### src/rtl/pakin_bfifo.sv
// pakin_bfifo -- receive side of a four-phase req/ack link.
// Accepts one packet per req pulse, checks its redundancy field, and queues
// good packets ({addr,data}) in a 2^FSZ-deep circular FIFO.
// Bad packets are still acknowledged but are dropped. They set a sticky error
// flag and bump a saturating 8-bit counter.
//
// Ports:
//   i_clk, reset         clock (rising edge), async active-high reset
//   rcv0_req/data/ack    link handshake; ack is registered
//   o_valid/o_ready      FIFO head handshake; pop on o_valid & o_ready
//   o_addr/o_data        FIFO head fields (combinational from head entry)
//   has_err, o_err_cnt   sticky error flag, saturating bad-packet count
//   dbg_busy             handshake in progress or FIFO non-empty
//
// state   | meaning
// ST_IDLE | ack low, waiting for req (held off while FIFO full)
// ST_ACK  | packet taken, ack high, waiting for req to drop
module pakin_bfifo #(
  parameter int PSZ = 12,
  parameter int ASZ = 4,
  parameter int DSZ = 4,
  parameter int RSZ = 4,
  parameter int FSZ = 2
) (
  input  logic           i_clk,
  input  logic           reset,
  input  logic           rcv0_req,
  input  logic [PSZ-1:0] rcv0_data,
  output logic           rcv0_ack,
  output logic           o_valid,
  input  logic           o_ready,
  output logic [ASZ-1:0] o_addr,
  output logic [DSZ-1:0] o_data,
  output logic           has_err,
  output logic [7:0]     o_err_cnt,
  output logic           dbg_busy
);

  localparam int PLW   = ASZ + DSZ;
  localparam int DEPTH = 1 << FSZ;
  // Number of RSZ-wide slices covering the payload; top slice is zero-padded.
  localparam int NSL   = (PLW + RSZ - 1) / RSZ;

  localparam logic [FSZ:0]   FULL_CNT = {1'b1, {FSZ{1'b0}}};
  localparam logic [FSZ:0]   CNT_ONE  = 1;
  localparam logic [FSZ-1:0] PTR_ONE  = 1;

  typedef enum logic {ST_IDLE, ST_ACK} state_t;

  state_t         state_q, state_d;
  logic           ack_q, ack_d;
  logic           err_q, err_d;
  logic [7:0]     err_cnt_q, err_cnt_d;
  logic [FSZ-1:0] wr_ptr_q, wr_ptr_d;
  logic [FSZ-1:0] rd_ptr_q, rd_ptr_d;
  logic [FSZ:0]   count_q, count_d;
  logic [PLW-1:0] mem_q [DEPTH];

  logic [PLW-1:0]     payload;
  logic [NSL*RSZ-1:0] payload_pad;
  logic [RSZ-1:0]     redun_exp;
  logic               pkt_good;
  logic               full;
  logic               push;
  logic               pop;

  assign payload     = rcv0_data[PSZ-1:RSZ];
  assign payload_pad = (NSL*RSZ)'(payload);

  always_comb begin
    redun_exp = '0;
    for (int s = 0; s < NSL; s++) begin
      redun_exp = redun_exp ^ payload_pad[s*RSZ +: RSZ];
    end
  end

  assign pkt_good = (redun_exp == rcv0_data[RSZ-1:0]);
  assign full     = (count_q == FULL_CNT);
  assign o_valid  = (count_q != '0);
  assign pop      = o_valid & o_ready;

  always_comb begin
    state_d   = state_q;
    ack_d     = ack_q;
    err_d     = err_q;
    err_cnt_d = err_cnt_q;
    push      = 1'b0;
    case (state_q)
      ST_IDLE: begin
        // Full is judged on the pre-pop count, so a same-cycle pop never
        // frees room for a push; the sender simply waits one more cycle.
        if (rcv0_req && !full) begin
          state_d = ST_ACK;
          ack_d   = 1'b1;
          if (pkt_good) begin
            push = 1'b1;
          end else begin
            err_d = 1'b1;
            if (err_cnt_q != 8'hFF) err_cnt_d = err_cnt_q + 8'd1;
          end
        end
      end
      ST_ACK: begin
        if (!rcv0_req) begin
          state_d = ST_IDLE;
          ack_d   = 1'b0;
        end
      end
      default: begin
        state_d = ST_IDLE;
        ack_d   = 1'b0;
      end
    endcase

    wr_ptr_d = push ? wr_ptr_q + PTR_ONE : wr_ptr_q;
    rd_ptr_d = pop  ? rd_ptr_q + PTR_ONE : rd_ptr_q;
    count_d  = count_q;
    case ({push, pop})
      2'b10:   count_d = count_q + CNT_ONE;
      2'b01:   count_d = count_q - CNT_ONE;
      default: count_d = count_q;
    endcase
  end

  always_ff @(posedge i_clk or posedge reset) begin
    if (reset) begin
      state_q   <= ST_IDLE;
      ack_q     <= 1'b0;
      err_q     <= 1'b0;
      err_cnt_q <= 8'd0;
      wr_ptr_q  <= '0;
      rd_ptr_q  <= '0;
      count_q   <= '0;
    end else begin
      state_q   <= state_d;
      ack_q     <= ack_d;
      err_q     <= err_d;
      err_cnt_q <= err_cnt_d;
      wr_ptr_q  <= wr_ptr_d;
      rd_ptr_q  <= rd_ptr_d;
      count_q   <= count_d;
    end
  end

  // Storage needs no reset: entries are only visible while count says so.
  always_ff @(posedge i_clk) begin
    if (push) mem_q[wr_ptr_q] <= payload;
  end

  assign rcv0_ack  = ack_q;
  assign has_err   = err_q;
  assign o_err_cnt = err_cnt_q;
  assign {o_addr, o_data} = mem_q[rd_ptr_q];
  assign dbg_busy  = (state_q == ST_ACK) | (count_q != '0);

endmodule
### config.mk
export PLATFORM = ihp-sg13g2
export DESIGN_NAME = pakin_bfifo
export DESIGN_NICKNAME = d
export VERILOG_FILES = /design/src/rtl/pakin_bfifo.sv
export SDC_FILE = /design/constraint.sdc
export NUM_CORES = 1
export LEC_CHECK = 0
export ABC_AREA = 1
export BUFFER_PORTS_ARGS = -buffer_cell sg13g2_buf_2
export CELL_PAD_IN_SITES_DETAIL_PLACEMENT = 1
export CELL_PAD_IN_SITES_GLOBAL_PLACEMENT = 1
export CORE_MARGIN = 25
export CORE_UTILIZATION = 45
export DETAILED_ROUTE_END_ITERATION = 6
export PLACE_DENSITY_LB_ADDON = 0.1
export RECOVER_POWER = 50
export SLEW_MARGIN = 10
export SYNTH_ARGS = -nofsm -noshare
export SYNTH_HDL_FRONTEND = slang
export SYNTH_SLANG_ARGS = --single-unit
### constraint.sdc
create_clock -name i_clk -period 1.4 [get_ports i_clk]
set_input_delay 0.21 -clock i_clk [delete_from_list [all_inputs] [get_ports i_clk]]
set_output_delay 0.21 -clock i_clk [all_outputs]
set_load 0.02 [all_outputs]
==> results.cfg, run 1 <==
[logic_synthesis]
synth_compound_area_share_pct = 13.55
muxShareOfSynthArea_pct = 0
synth_area_um2 = 4471
yosys.area_share.simple_pct = 17.29
ys_types = 20
synth_warnings = 1
synth_seq_cells = 50
syn_avg_cell_area_um2 = 15.74
synth_comb_area_leader = simple AND/OR/NAND/NOR gates
syn-instance-count = 284
synth_xor_area_share_pct = 6.169
yosysSeqAreaShare_pct = 54.79

[routing]
drc_errors = 0
drtIter0Drc = 113
wl_per_cell_um = 23.31
dr.pass1.iters = 4
drt_wl_total_mm = 9.046
dr_total_vias = 2027
antenna_left = 0
vias_per_cell = 5.224

[clock_tree]
clock_sinks = 50
ctsLongestPathBuffers = 2
cts-hold-fix-buffers = 0
clockRootBuffer = buf_4
insertion_delay_ns = 0.24
clkSlewWorstSetupHoldPaths_ns = 0.05
cts_tree = built
ctsHtreeMaxLevel = 3
numCtsBuffers = 9

[layout]
utilization_pct = 56.95
areaGrowthSynthToFinish_pct = 19.03
drive_above_1_share_pct = 14.43
n_antenna_cell = 0
fillers = 691
fin_cells = 388
final_nets = 400

[place]
dp_hpwl_mm = 7.186
port_buffers = 35
dp_cells = 370
dp_worst_setup_slack_ns = -0.03373
place_congestion = 0.4940

[floorplan]
dieWidth_um = 149.7
tapCellCount = 0
rows = 25
die-height_um = 149.7
dieArea_um2 = 22400
initial_utilization_pct = 47.84
io-pin-count = 36
core_um2 = 9344

[setup_path]
cp_data_required_time_ns = 1.51
end_kind = flop
worstPathMaxFanout = 8
r2r.worst_path.cells = 11
critical_path.cell_chain = nand2_1, nor2_2, nand2_2, nor2_2, nand2_2, nor2b_2, inv_1, o21ai_1, buf_4, nor2b_1, xor2_1
critical-path-max-stage-delay_ns = 0.22
critPathLaunchType = flop
worstSetupPathType = flop to flop
arrival_ns = 1.40
slowest_stage = dfrbpq_1

[grt]
grt-ovfl-total = 0
grtUsagemetal3_pct = 8.719
metal2_usage_pct = 14.95
grt_util_metal4_pct = 0
grt-busiest-layer = Metal2
grt_max_degree = 9
first_global_vias = 2182
grt_antenna_before_repair = 0
grt_pass1_wl_mm = 14.10
gr-usage-all-layers_pct = 5.737

[power_and_ir_drop]
p_sw_mw = 1.318
switching_share_pct = 28.92
power_leakage_nw = 229.6
p_seq_share_pct = 59.5
clkPwrFrac_pct = 12.8
powerDensity_nw_per_um2 = 856.2
combPwrFrac_pct = 27.8
internal_power_mw = 3.238
ir_drop_uv = 10250

[timing]
min_period_ns = 1.284
fmax_mhz = 778.7
drv_fanout = 0
worst_slew_pin_slew_ns = 0.2446
finClkSkew_ns = 0.007555
whs_ns = 0.1561
drv_slew = 0
period_share_pct = 91.73
setup_slack_ns = 0.1158
hold_viol_final = 0
relSlewSlack_pct = 90.25
setup_violations = 0

[worst_hold_path]
hold_path_depth = 3
hold_path_class = input port to flop

[job]
drv_cap = 0

[run_status]
status = finished, final reports clean
## cell families after synthesis
group / count (synthesis)
AND/OR/NAND/NOR: 93
XOR/XNOR: 19
buffers and inverters: 56
flip-flops: 50
AO/OA/AOI/OAI: 65
other: 1
## what timing repair did
item                                    in CTS  in global routing
pin swaps                                    0                  2
setup buffers                                0                  3
endpoints found under the hold margin        0                  0
gates resized for setup                      1                  7
gates cloned                                 0                  0
endpoints found under the setup margin       1                 17
## registers in the layout, indices dropped and copies added, names as in the netlist
| signal | flops |
|---|---|
| has_err | 1 |
| wr_ptr_q | 2 |
| rcv0_ack | 1 |
| mem_q | 32 |
| o_err_cnt | 8 |
| state_q | 1 |
| rd_ptr_q | 2 |
| count_q | 3 |
## per-layer routing
metal   wire length, um  vias to the layer above
Metal5                0                        -
Metal4               44                        0
Metal3             3701                       20
Metal2             5300                      894
Metal1                -                     1113
## cells in the final DEF, fill, tap and decap left out, drive strengths merged
master / n
o21ai: 29
a21oi: 27
nor2b: 5
nand2: 59
inv: 53
nor2: 17
a22oi: 9
dfrbpq: 50
nand2b: 2
buf: 76
xnor2: 14
tiehi: 32
nor3: 7
nand4: 1
nand3: 2
xor2: 5
## final cells by class
class | count | area (um^2) | area share [%]
clock buffer | 9 | 130.6 | 2.455
clock inverter | 6 | 32.66 | 0.6137
tie | 32 | 232.2 | 4.364
inverter | 47 | 257.6 | 4.841
multi-input combinational | 177 | 1666 | 31.30
timing repair buffer | 67 | 551.6 | 10.36
sequential | 50 | 2451 | 46.06
## cell usage after synthesis
cell,n,share of area [%]
inv_1,47,5.7
nand2_2,3,0.73
a21oi_1,27,5.5
a22oi_1,9,2.2
buf_1,4,0.65
buf_8,2,1.1
nor2_1,16,2.6
nor2b_1,5,1.0
xnor2_1,14,4.5
nand2_1,56,9.1
nand2b_1,2,0.41
o21ai_1,29,5.9
tiehi,1,0.16
nor3_2,7,2.6
dfrbpq_1,50,55
nand3_1,2,0.41
nor2_2,1,0.24
xor2_1,5,1.6
buf_2,3,0.61
nand4_1,1,0.24
## power groups by stage
stage	Clock (mW)	Combinational (mW)	Sequential [mW]
2_1_floorplan	0	0.802	2.71
3_3_place_gp	0	1.26	2.72
3_5_place_dp	0	1.30	2.74
4_1_cts	0.594	1.30	2.71
5_1_grt	0.655	1.43	2.75
6_report	0.581	1.27	2.71
## worst paths after layout
path,slack (ns),to,from
hold reg to reg,0.29,has_err$_DFFE_PP0P_,has_err$_DFFE_PP0P_
setup / recovery,0.12,o_err_cnt[5]$_DFFE_PP0P_,o_err_cnt[0]$_DFFE_PP0P_
setup reg to reg,0.12,o_err_cnt[5]$_DFFE_PP0P_,o_err_cnt[0]$_DFFE_PP0P_
max in group asynchronous,0.79,rd_ptr_q[1]$_DFFE_PP0P_,reset
hold / removal,0.16,state_q$_DFF_PP0_,rcv0_req
min in group asynchronous,0.30,o_err_cnt[2]$_DFFE_PP0P_,reset
## worst max-delay path: cells and delay by family (launching register included)
kind / cells / cell delay, ns
AO/OA/AOI/OAI: 1 / 0.10
buffers and inverters: 2 / 0.20
AND/OR/NAND/NOR: 7 / 0.54
XOR/XNOR: 1 / 0.10
flip-flops: 1 / 0.22
## through the flow
step	power [mW]	cell area [um^2]	TNS (ns)
CTS	4.609	5307	0
global route	4.836	5322	-0.06199
detailed placement	4.032	5142	-0.1214
finish	4.556	5322	0
floorplan	3.512	4696	0
global placement	3.981	5142	0
(Power assumes the default switching activity.)
==> inputs of run 2 (changes only) <==
Settings changed: CELL_PAD_IN_SITES_DETAIL_PLACEMENT 1 to not set, CELL_PAD_IN_SITES_GLOBAL_PLACEMENT 1 to not set, PLACE_DENSITY set to 0.66, PLACE_DENSITY_LB_ADDON 0.1 to not set.
==> run 2 against run 1 <==
Die area is the same; combinational power about the same; largest power group unchanged; largest cell class unchanged; count of clock-buffer cells in the layout did not move; sequential share of layout area hardly changed; via count decreased by 4.3%; highest routed layer is now Metal5; critical endpoint is now o_err_cnt[2]$_DFFE_PP0P_.
==> results.cfg, run 2 (same netlist as run 1, synthesis figures left out) <==
[setup_path]
worstSetupPathType = flop to flop
r2r_setup_slack_ns = 0.12
critPathLaunchType = flop
slowest_stage = dfrbpq_1
worstPathMaxFanout = 8
cp_data_required_time_ns = 1.51
arrival_ns = 1.39
end_kind = flop
r2r_end = o_err_cnt[2]$_DFFE_PP0P_
critical_path.cell_chain = nand2_2, nor2_2, nand2_1, nor2_1, nand2_1, nor2b_1, inv_1, o21ai_1, buf_4, nor2_1, xnor2_1
crit_path_start = o_err_cnt[1]$_DFFE_PP0P_
r2r_start = o_err_cnt[1]$_DFFE_PP0P_
r2r.worst_path.cells = 11
critical-path-max-stage-delay_ns = 0.22
endpoint = o_err_cnt[2]$_DFFE_PP0P_

[routing]
wl_per_cell_um = 20.15
wl_metal4_um = 129
top_layer_used = Metal5
drtIter0Drc = 88
dr.pass1.iters = 4
wl_metal2_mm = 4.234
drt_wl_total_mm = 7.799
dr_total_vias = 1940
wl_metal3_mm = 3.429
drc_errors = 0
antenna_left = 0
vias_per_cell = 5.013

[layout]
largest_reg_flops = 32
final_nets = 399
n_antenna_cell = 0
drive_above_1_share_pct = 13.18
mostFrequentLayoutCells = nand2_1 (56), inv_1 (53), dfrbpq_1 (49)
final_common_cell = nand2_1
fin_cells = 387
largest_register = mem_q
utilization_pct = 57.01
areaGrowthSynthToFinish_pct = 19.16
final_cell_area_um2 = 5327

[floorplan]
rows = 25
io-pin-count = 36
initial_utilization_pct = 47.84
dieWidth_um = 149.7
die-height_um = 149.7
tapCellCount = 0
dieArea_um2 = 22400
core_um2 = 9344

[job]
drv_cap = 0

[clock_tree]
insertion_delay_ns = 0.23
clock_sinks = 50
ctsHtreeMaxLevel = 3
cts_tree = built
numCtsBuffers = 9
cts-hold-fix-buffers = 0
clockRootBuffer = buf_4
ctsLongestPathBuffers = 2
clkSlewWorstSetupHoldPaths_ns = 0.05

[place]
port_buffers = 35
post_dp_cell_area_um2 = 5180
dp_hpwl_mm = 6.192
dp_cells = 372
dp_worst_setup_slack_ns = 0.004373
place_congestion = 0.4853

[grt]
gr-usage-all-layers_pct = 5.256
grt_pass1_wl_mm = 13.02
grt_antenna_before_repair = 0
grt_max_degree = 9
grt-ovfl-total = 0
first_global_vias = 2161

[timing]
setup_violations = 0
hold_viol_final = 0
min_period_ns = 1.281
drv_slew = 0
relSlewSlack_pct = 90.77
worst_slew_pin_slew_ns = 0.2315
fin_tns_setup_ns = 0
drv_fanout = 0
fmax_mhz = 780.4
finClkSkew_ns = 0.004882
whs_ns = 0.1727
period_share_pct = 91.53
setup_slack_ns = 0.1186

[power_and_ir_drop]
power_mw = 4.501
powerDensity_nw_per_um2 = 844.9
power_leakage_nw = 272.3
ir_drop_uv = 6906

[run_status]
status = finished, final reports clean

[worst_hold_path]
hold_path_class = input port to flop
[run 2: cell types whose count changed in the layout (fill, tap and decap cells not counted), moves of 2 or more]
| cell | change |
|---|---|
| buf_2 | -2 |
| buf_8 | +2 |
| nand2_1 | +2 |
| nand2_2 | -2 |
[run 2: final cells by class]
type | count | area, um^2
inverters | 47 | 255.8
tie cells | 32 | 232.2
repair buffers | 66 | 573.4
fillers | 537 | 4017
clock buffers | 9 | 130.6
clock inverters | 6 | 32.66
flip-flops and latches | 50 | 2451
multi-input cells | 177 | 1651
[run 2: how the worst min path moves through the flow]
stage / from / to / slack [ns] / cells after the start
finish: rcv0_req / state_q$_DFF_PP0_ / 0.17 / 3
global route: rcv0_req / state_q$_DFF_PP0_ / 0.16 / 3
CTS: rcv0_req / state_q$_DFF_PP0_ / 0.17 / 3
detailed placement: has_err$_DFFE_PP0P_ / has_err$_DFFE_PP0P_ / 0.27 / 1
global placement: o_err_cnt[3]$_DFFE_PP0P_ / o_err_cnt[3]$_DFFE_PP0P_ / 0.28 / 1
floorplan: count_q[0]$_DFFE_PP0P_ / count_q[0]$_DFFE_PP0P_ / 0.27 / 1
[run 2: worst max-delay path: cells and delay by family, from the launching register on]
family	cells	cell delay, ns
and+or+nand+nor	7	0.54
DFF	1	0.22
buffers and inverters	2	0.21
AOI/OAI and AO/OA	1	0.10
xor gates and xnor gates	1	0.10
[run 2: per-layer routing]
layer,global-route usage (%),vias to the layer above
Metal2,13.44,809
Metal4,0,5
Metal3,8.193,21
Metal1,-,1105
Metal5,0,-
[run 2: what timing repair did]
| item | CTS | global route |
|---|---|---|
| setup buffers | 0 | 0 |
| endpoints found under the setup margin | 0 | 11 |
| gates resized for setup | 0 | 5 |
[run 2: where the power goes]
group | switching [mW] | internal [mW] | total (mW)
Sequential | 0.188 | 2.50 | 2.69
Clock | 0.316 | 0.250 | 0.567
Combinational | 0.755 | 0.492 | 1.25
==> inputs of run 3 (changes only) <==
Settings changed: CORE_MARGIN 25 to not set, PLACE_DENSITY 0.66 to 0.64.
==> run 3 against run 2 <==
Clock power is 0.7% higher; sequential cell count unchanged; critical path depth unchanged; power shrank 0.38%; largest power group unchanged.
==> results.cfg, run 3 (same netlist as run 1, synthesis figures left out) <==
[timing]
fin_tns_setup_ns = 0
period_share_pct = 90.58
setup_violations = 0
fmax_mhz = 788.6
finClkSkew_ns = 0.007108
rsz0062_at_grt = no
hold_viol_final = 0
whs_ns = 0.1681
worst_slew_pin_slew_ns = 0.2308
min_period_ns = 1.268
relSlewSlack_pct = 90.80
drv_fanout = 0
drv_slew = 0

[floorplan]
io-pin-count = 36
initial_utilization_pct = 47.61
dieArea_um2 = 18140
tapCellCount = 0
core_um2 = 9390
die-height_um = 134.7
dieWidth_um = 134.7
rows = 25

[setup_path]
arrival_ns = 1.38
end_kind = flop
worstPathMaxFanout = 8
critical_path.cell_chain = nand2_1, nor2_1, nand2_1, nor2_1, nand2_2, nor2b_2, inv_1, o21ai_1, buf_4, nor2b_1, xor2_1
slowest_stage = dfrbpq_1
cp_data_required_time_ns = 1.51
worstSetupPathType = flop to flop
critPathLaunchType = flop
critical-path-max-stage-delay_ns = 0.22
r2r_setup_slack_ns = 0.13

[layout]
final_nets = 397
largest_register = mem_q
largest_reg_flops = 32
final_cell_area_um2 = 5289
drive_above_1_share_pct = 13.25
areaGrowthSynthToFinish_pct = 18.30
final_common_cell = nand2_1
n_antenna_cell = 0
mostFrequentLayoutCells = nand2_1 (55), inv_1 (53), dfrbpq_1 (50)

[power_and_ir_drop]
combPwrFrac_pct = 27.5
p_seq_share_pct = 59.8
powerDensity_nw_per_um2 = 847.8
p_sw_mw = 1.249
switching_share_pct = 27.86
clkPwrFrac_pct = 12.7
ir_drop_uv = 34050
internal_power_mw = 3.235
power_leakage_nw = 275.3

[clock_tree]
ctsLongestPathBuffers = 2
clkSlewWorstSetupHoldPaths_ns = 0.05
ctsHtreeMaxLevel = 3
cts_tree = built
numCtsBuffers = 9
insertion_delay_ns = 0.23
cts-hold-fix-buffers = 0
clock_sinks = 50
clockRootBuffer = buf_4

[routing]
dr.pass1.iters = 4
wl_per_cell_um = 19.41
antenna_left = 0
dr_total_vias = 1960
drt_wl_total_mm = 7.473
drtIter0Drc = 94
drc_errors = 0
vias_per_cell = 5.091

[grt]
grt_antenna_before_repair = 0
grt_pass1_wl_mm = 12.08
gr-usage-all-layers_pct = 6.025
grt_max_degree = 9
grt-ovfl-total = 0
first_global_vias = 2025

[place]
post_dp_cell_area_um2 = 5149
port_buffers = 35
place_congestion = 0.4750
dp_hpwl_mm = 5.941

[run_status]
status = finished, final reports clean

[worst_hold_path]
hold_path_class = input port to flop

[job]
drv_cap = 0
-- run 3: final timing paths --
| path | startpoint | cells after the start | end |
|---|---|---|---|
| max | o_err_cnt[0]$_DFFE_PP0P_ | 11 | o_err_cnt[5]$_DFFE_PP0P_ |
| min | rcv0_req | 3 | state_q$_DFF_PP0_ |
| max reg2reg | o_err_cnt[0]$_DFFE_PP0P_ | 11 | o_err_cnt[5]$_DFFE_PP0P_ |
| min reg2reg | o_err_cnt[3]$_DFFE_PP0P_ | 1 | o_err_cnt[3]$_DFFE_PP0P_ |
| max in group asynchronous | reset | 3 | count_q[0]$_DFFE_PP0P_ |
| min in group asynchronous | reset | 2 | o_err_cnt[6]$_DFFE_PP0P_ |
-- run 3: area by class of cell --
type	instances	area (um^2)
clock inverter	6	32.66
fill	550	4101
timing repair buffer	64	540.7
clock buffer	9	130.6
multi-input combinational	177	1647
sequential	50	2449
inverter	47	255.8
tie	32	232.2
-- run 3: per-layer routing --
layer | GRT usage (%) | part of all wire (%) | wire length, um | up-vias
Metal5 | 0 | 0 | 0 | -
Metal4 | 0 | 1.6 | 123 | 0
Metal3 | 9.546 | 45 | 3359 | 23
Metal2 | 15.19 | 53 | 3989 | 839
Metal1 | - | - | - | 1098
-- run 3: power by group through the flow --
stage	combinational, mW	sequential, mW	clock, mW
6_report	1.23	2.68	0.571
2_1_floorplan	0.802	2.71	0
3_3_place_gp	1.24	2.70	0
5_1_grt	1.38	2.72	0.643
3_5_place_dp	1.26	2.71	0
4_1_cts	1.26	2.69	0.582
-- run 3: timing repair --
action	CTS	global route
gates resized for setup	0	4
endpoints found under the setup margin	0	10
endpoints found under the hold margin	0	0
setup buffers	0	0
-- run 3: worst max-delay path: cells and delay by family (launching register included) --
kind                   cells  cell delay [ns]
AND/OR/NAND/NOR            7             0.56
flip-flops                 1             0.22
buffers and inverters      2             0.18
AO/OA/AOI/OAI              1             0.09
XOR/XNOR                   1             0.09
-- run 3: stage by stage --
step / power, mW / std cells / utilization, % / worst slack (ns)
floorplan: 3.512 / 315 / - / 0.1946
global placement: 3.946 / 370 / 54.84 / 0.01438
detailed placement: 3.972 / 370 / 54.84 / -0.01571
CTS: 4.536 / 385 / 56.58 / 0.06917
global route: 4.748 / 385 / 56.33 / 0.01468
finish: 4.484 / 385 / 56.33 / 0.1319
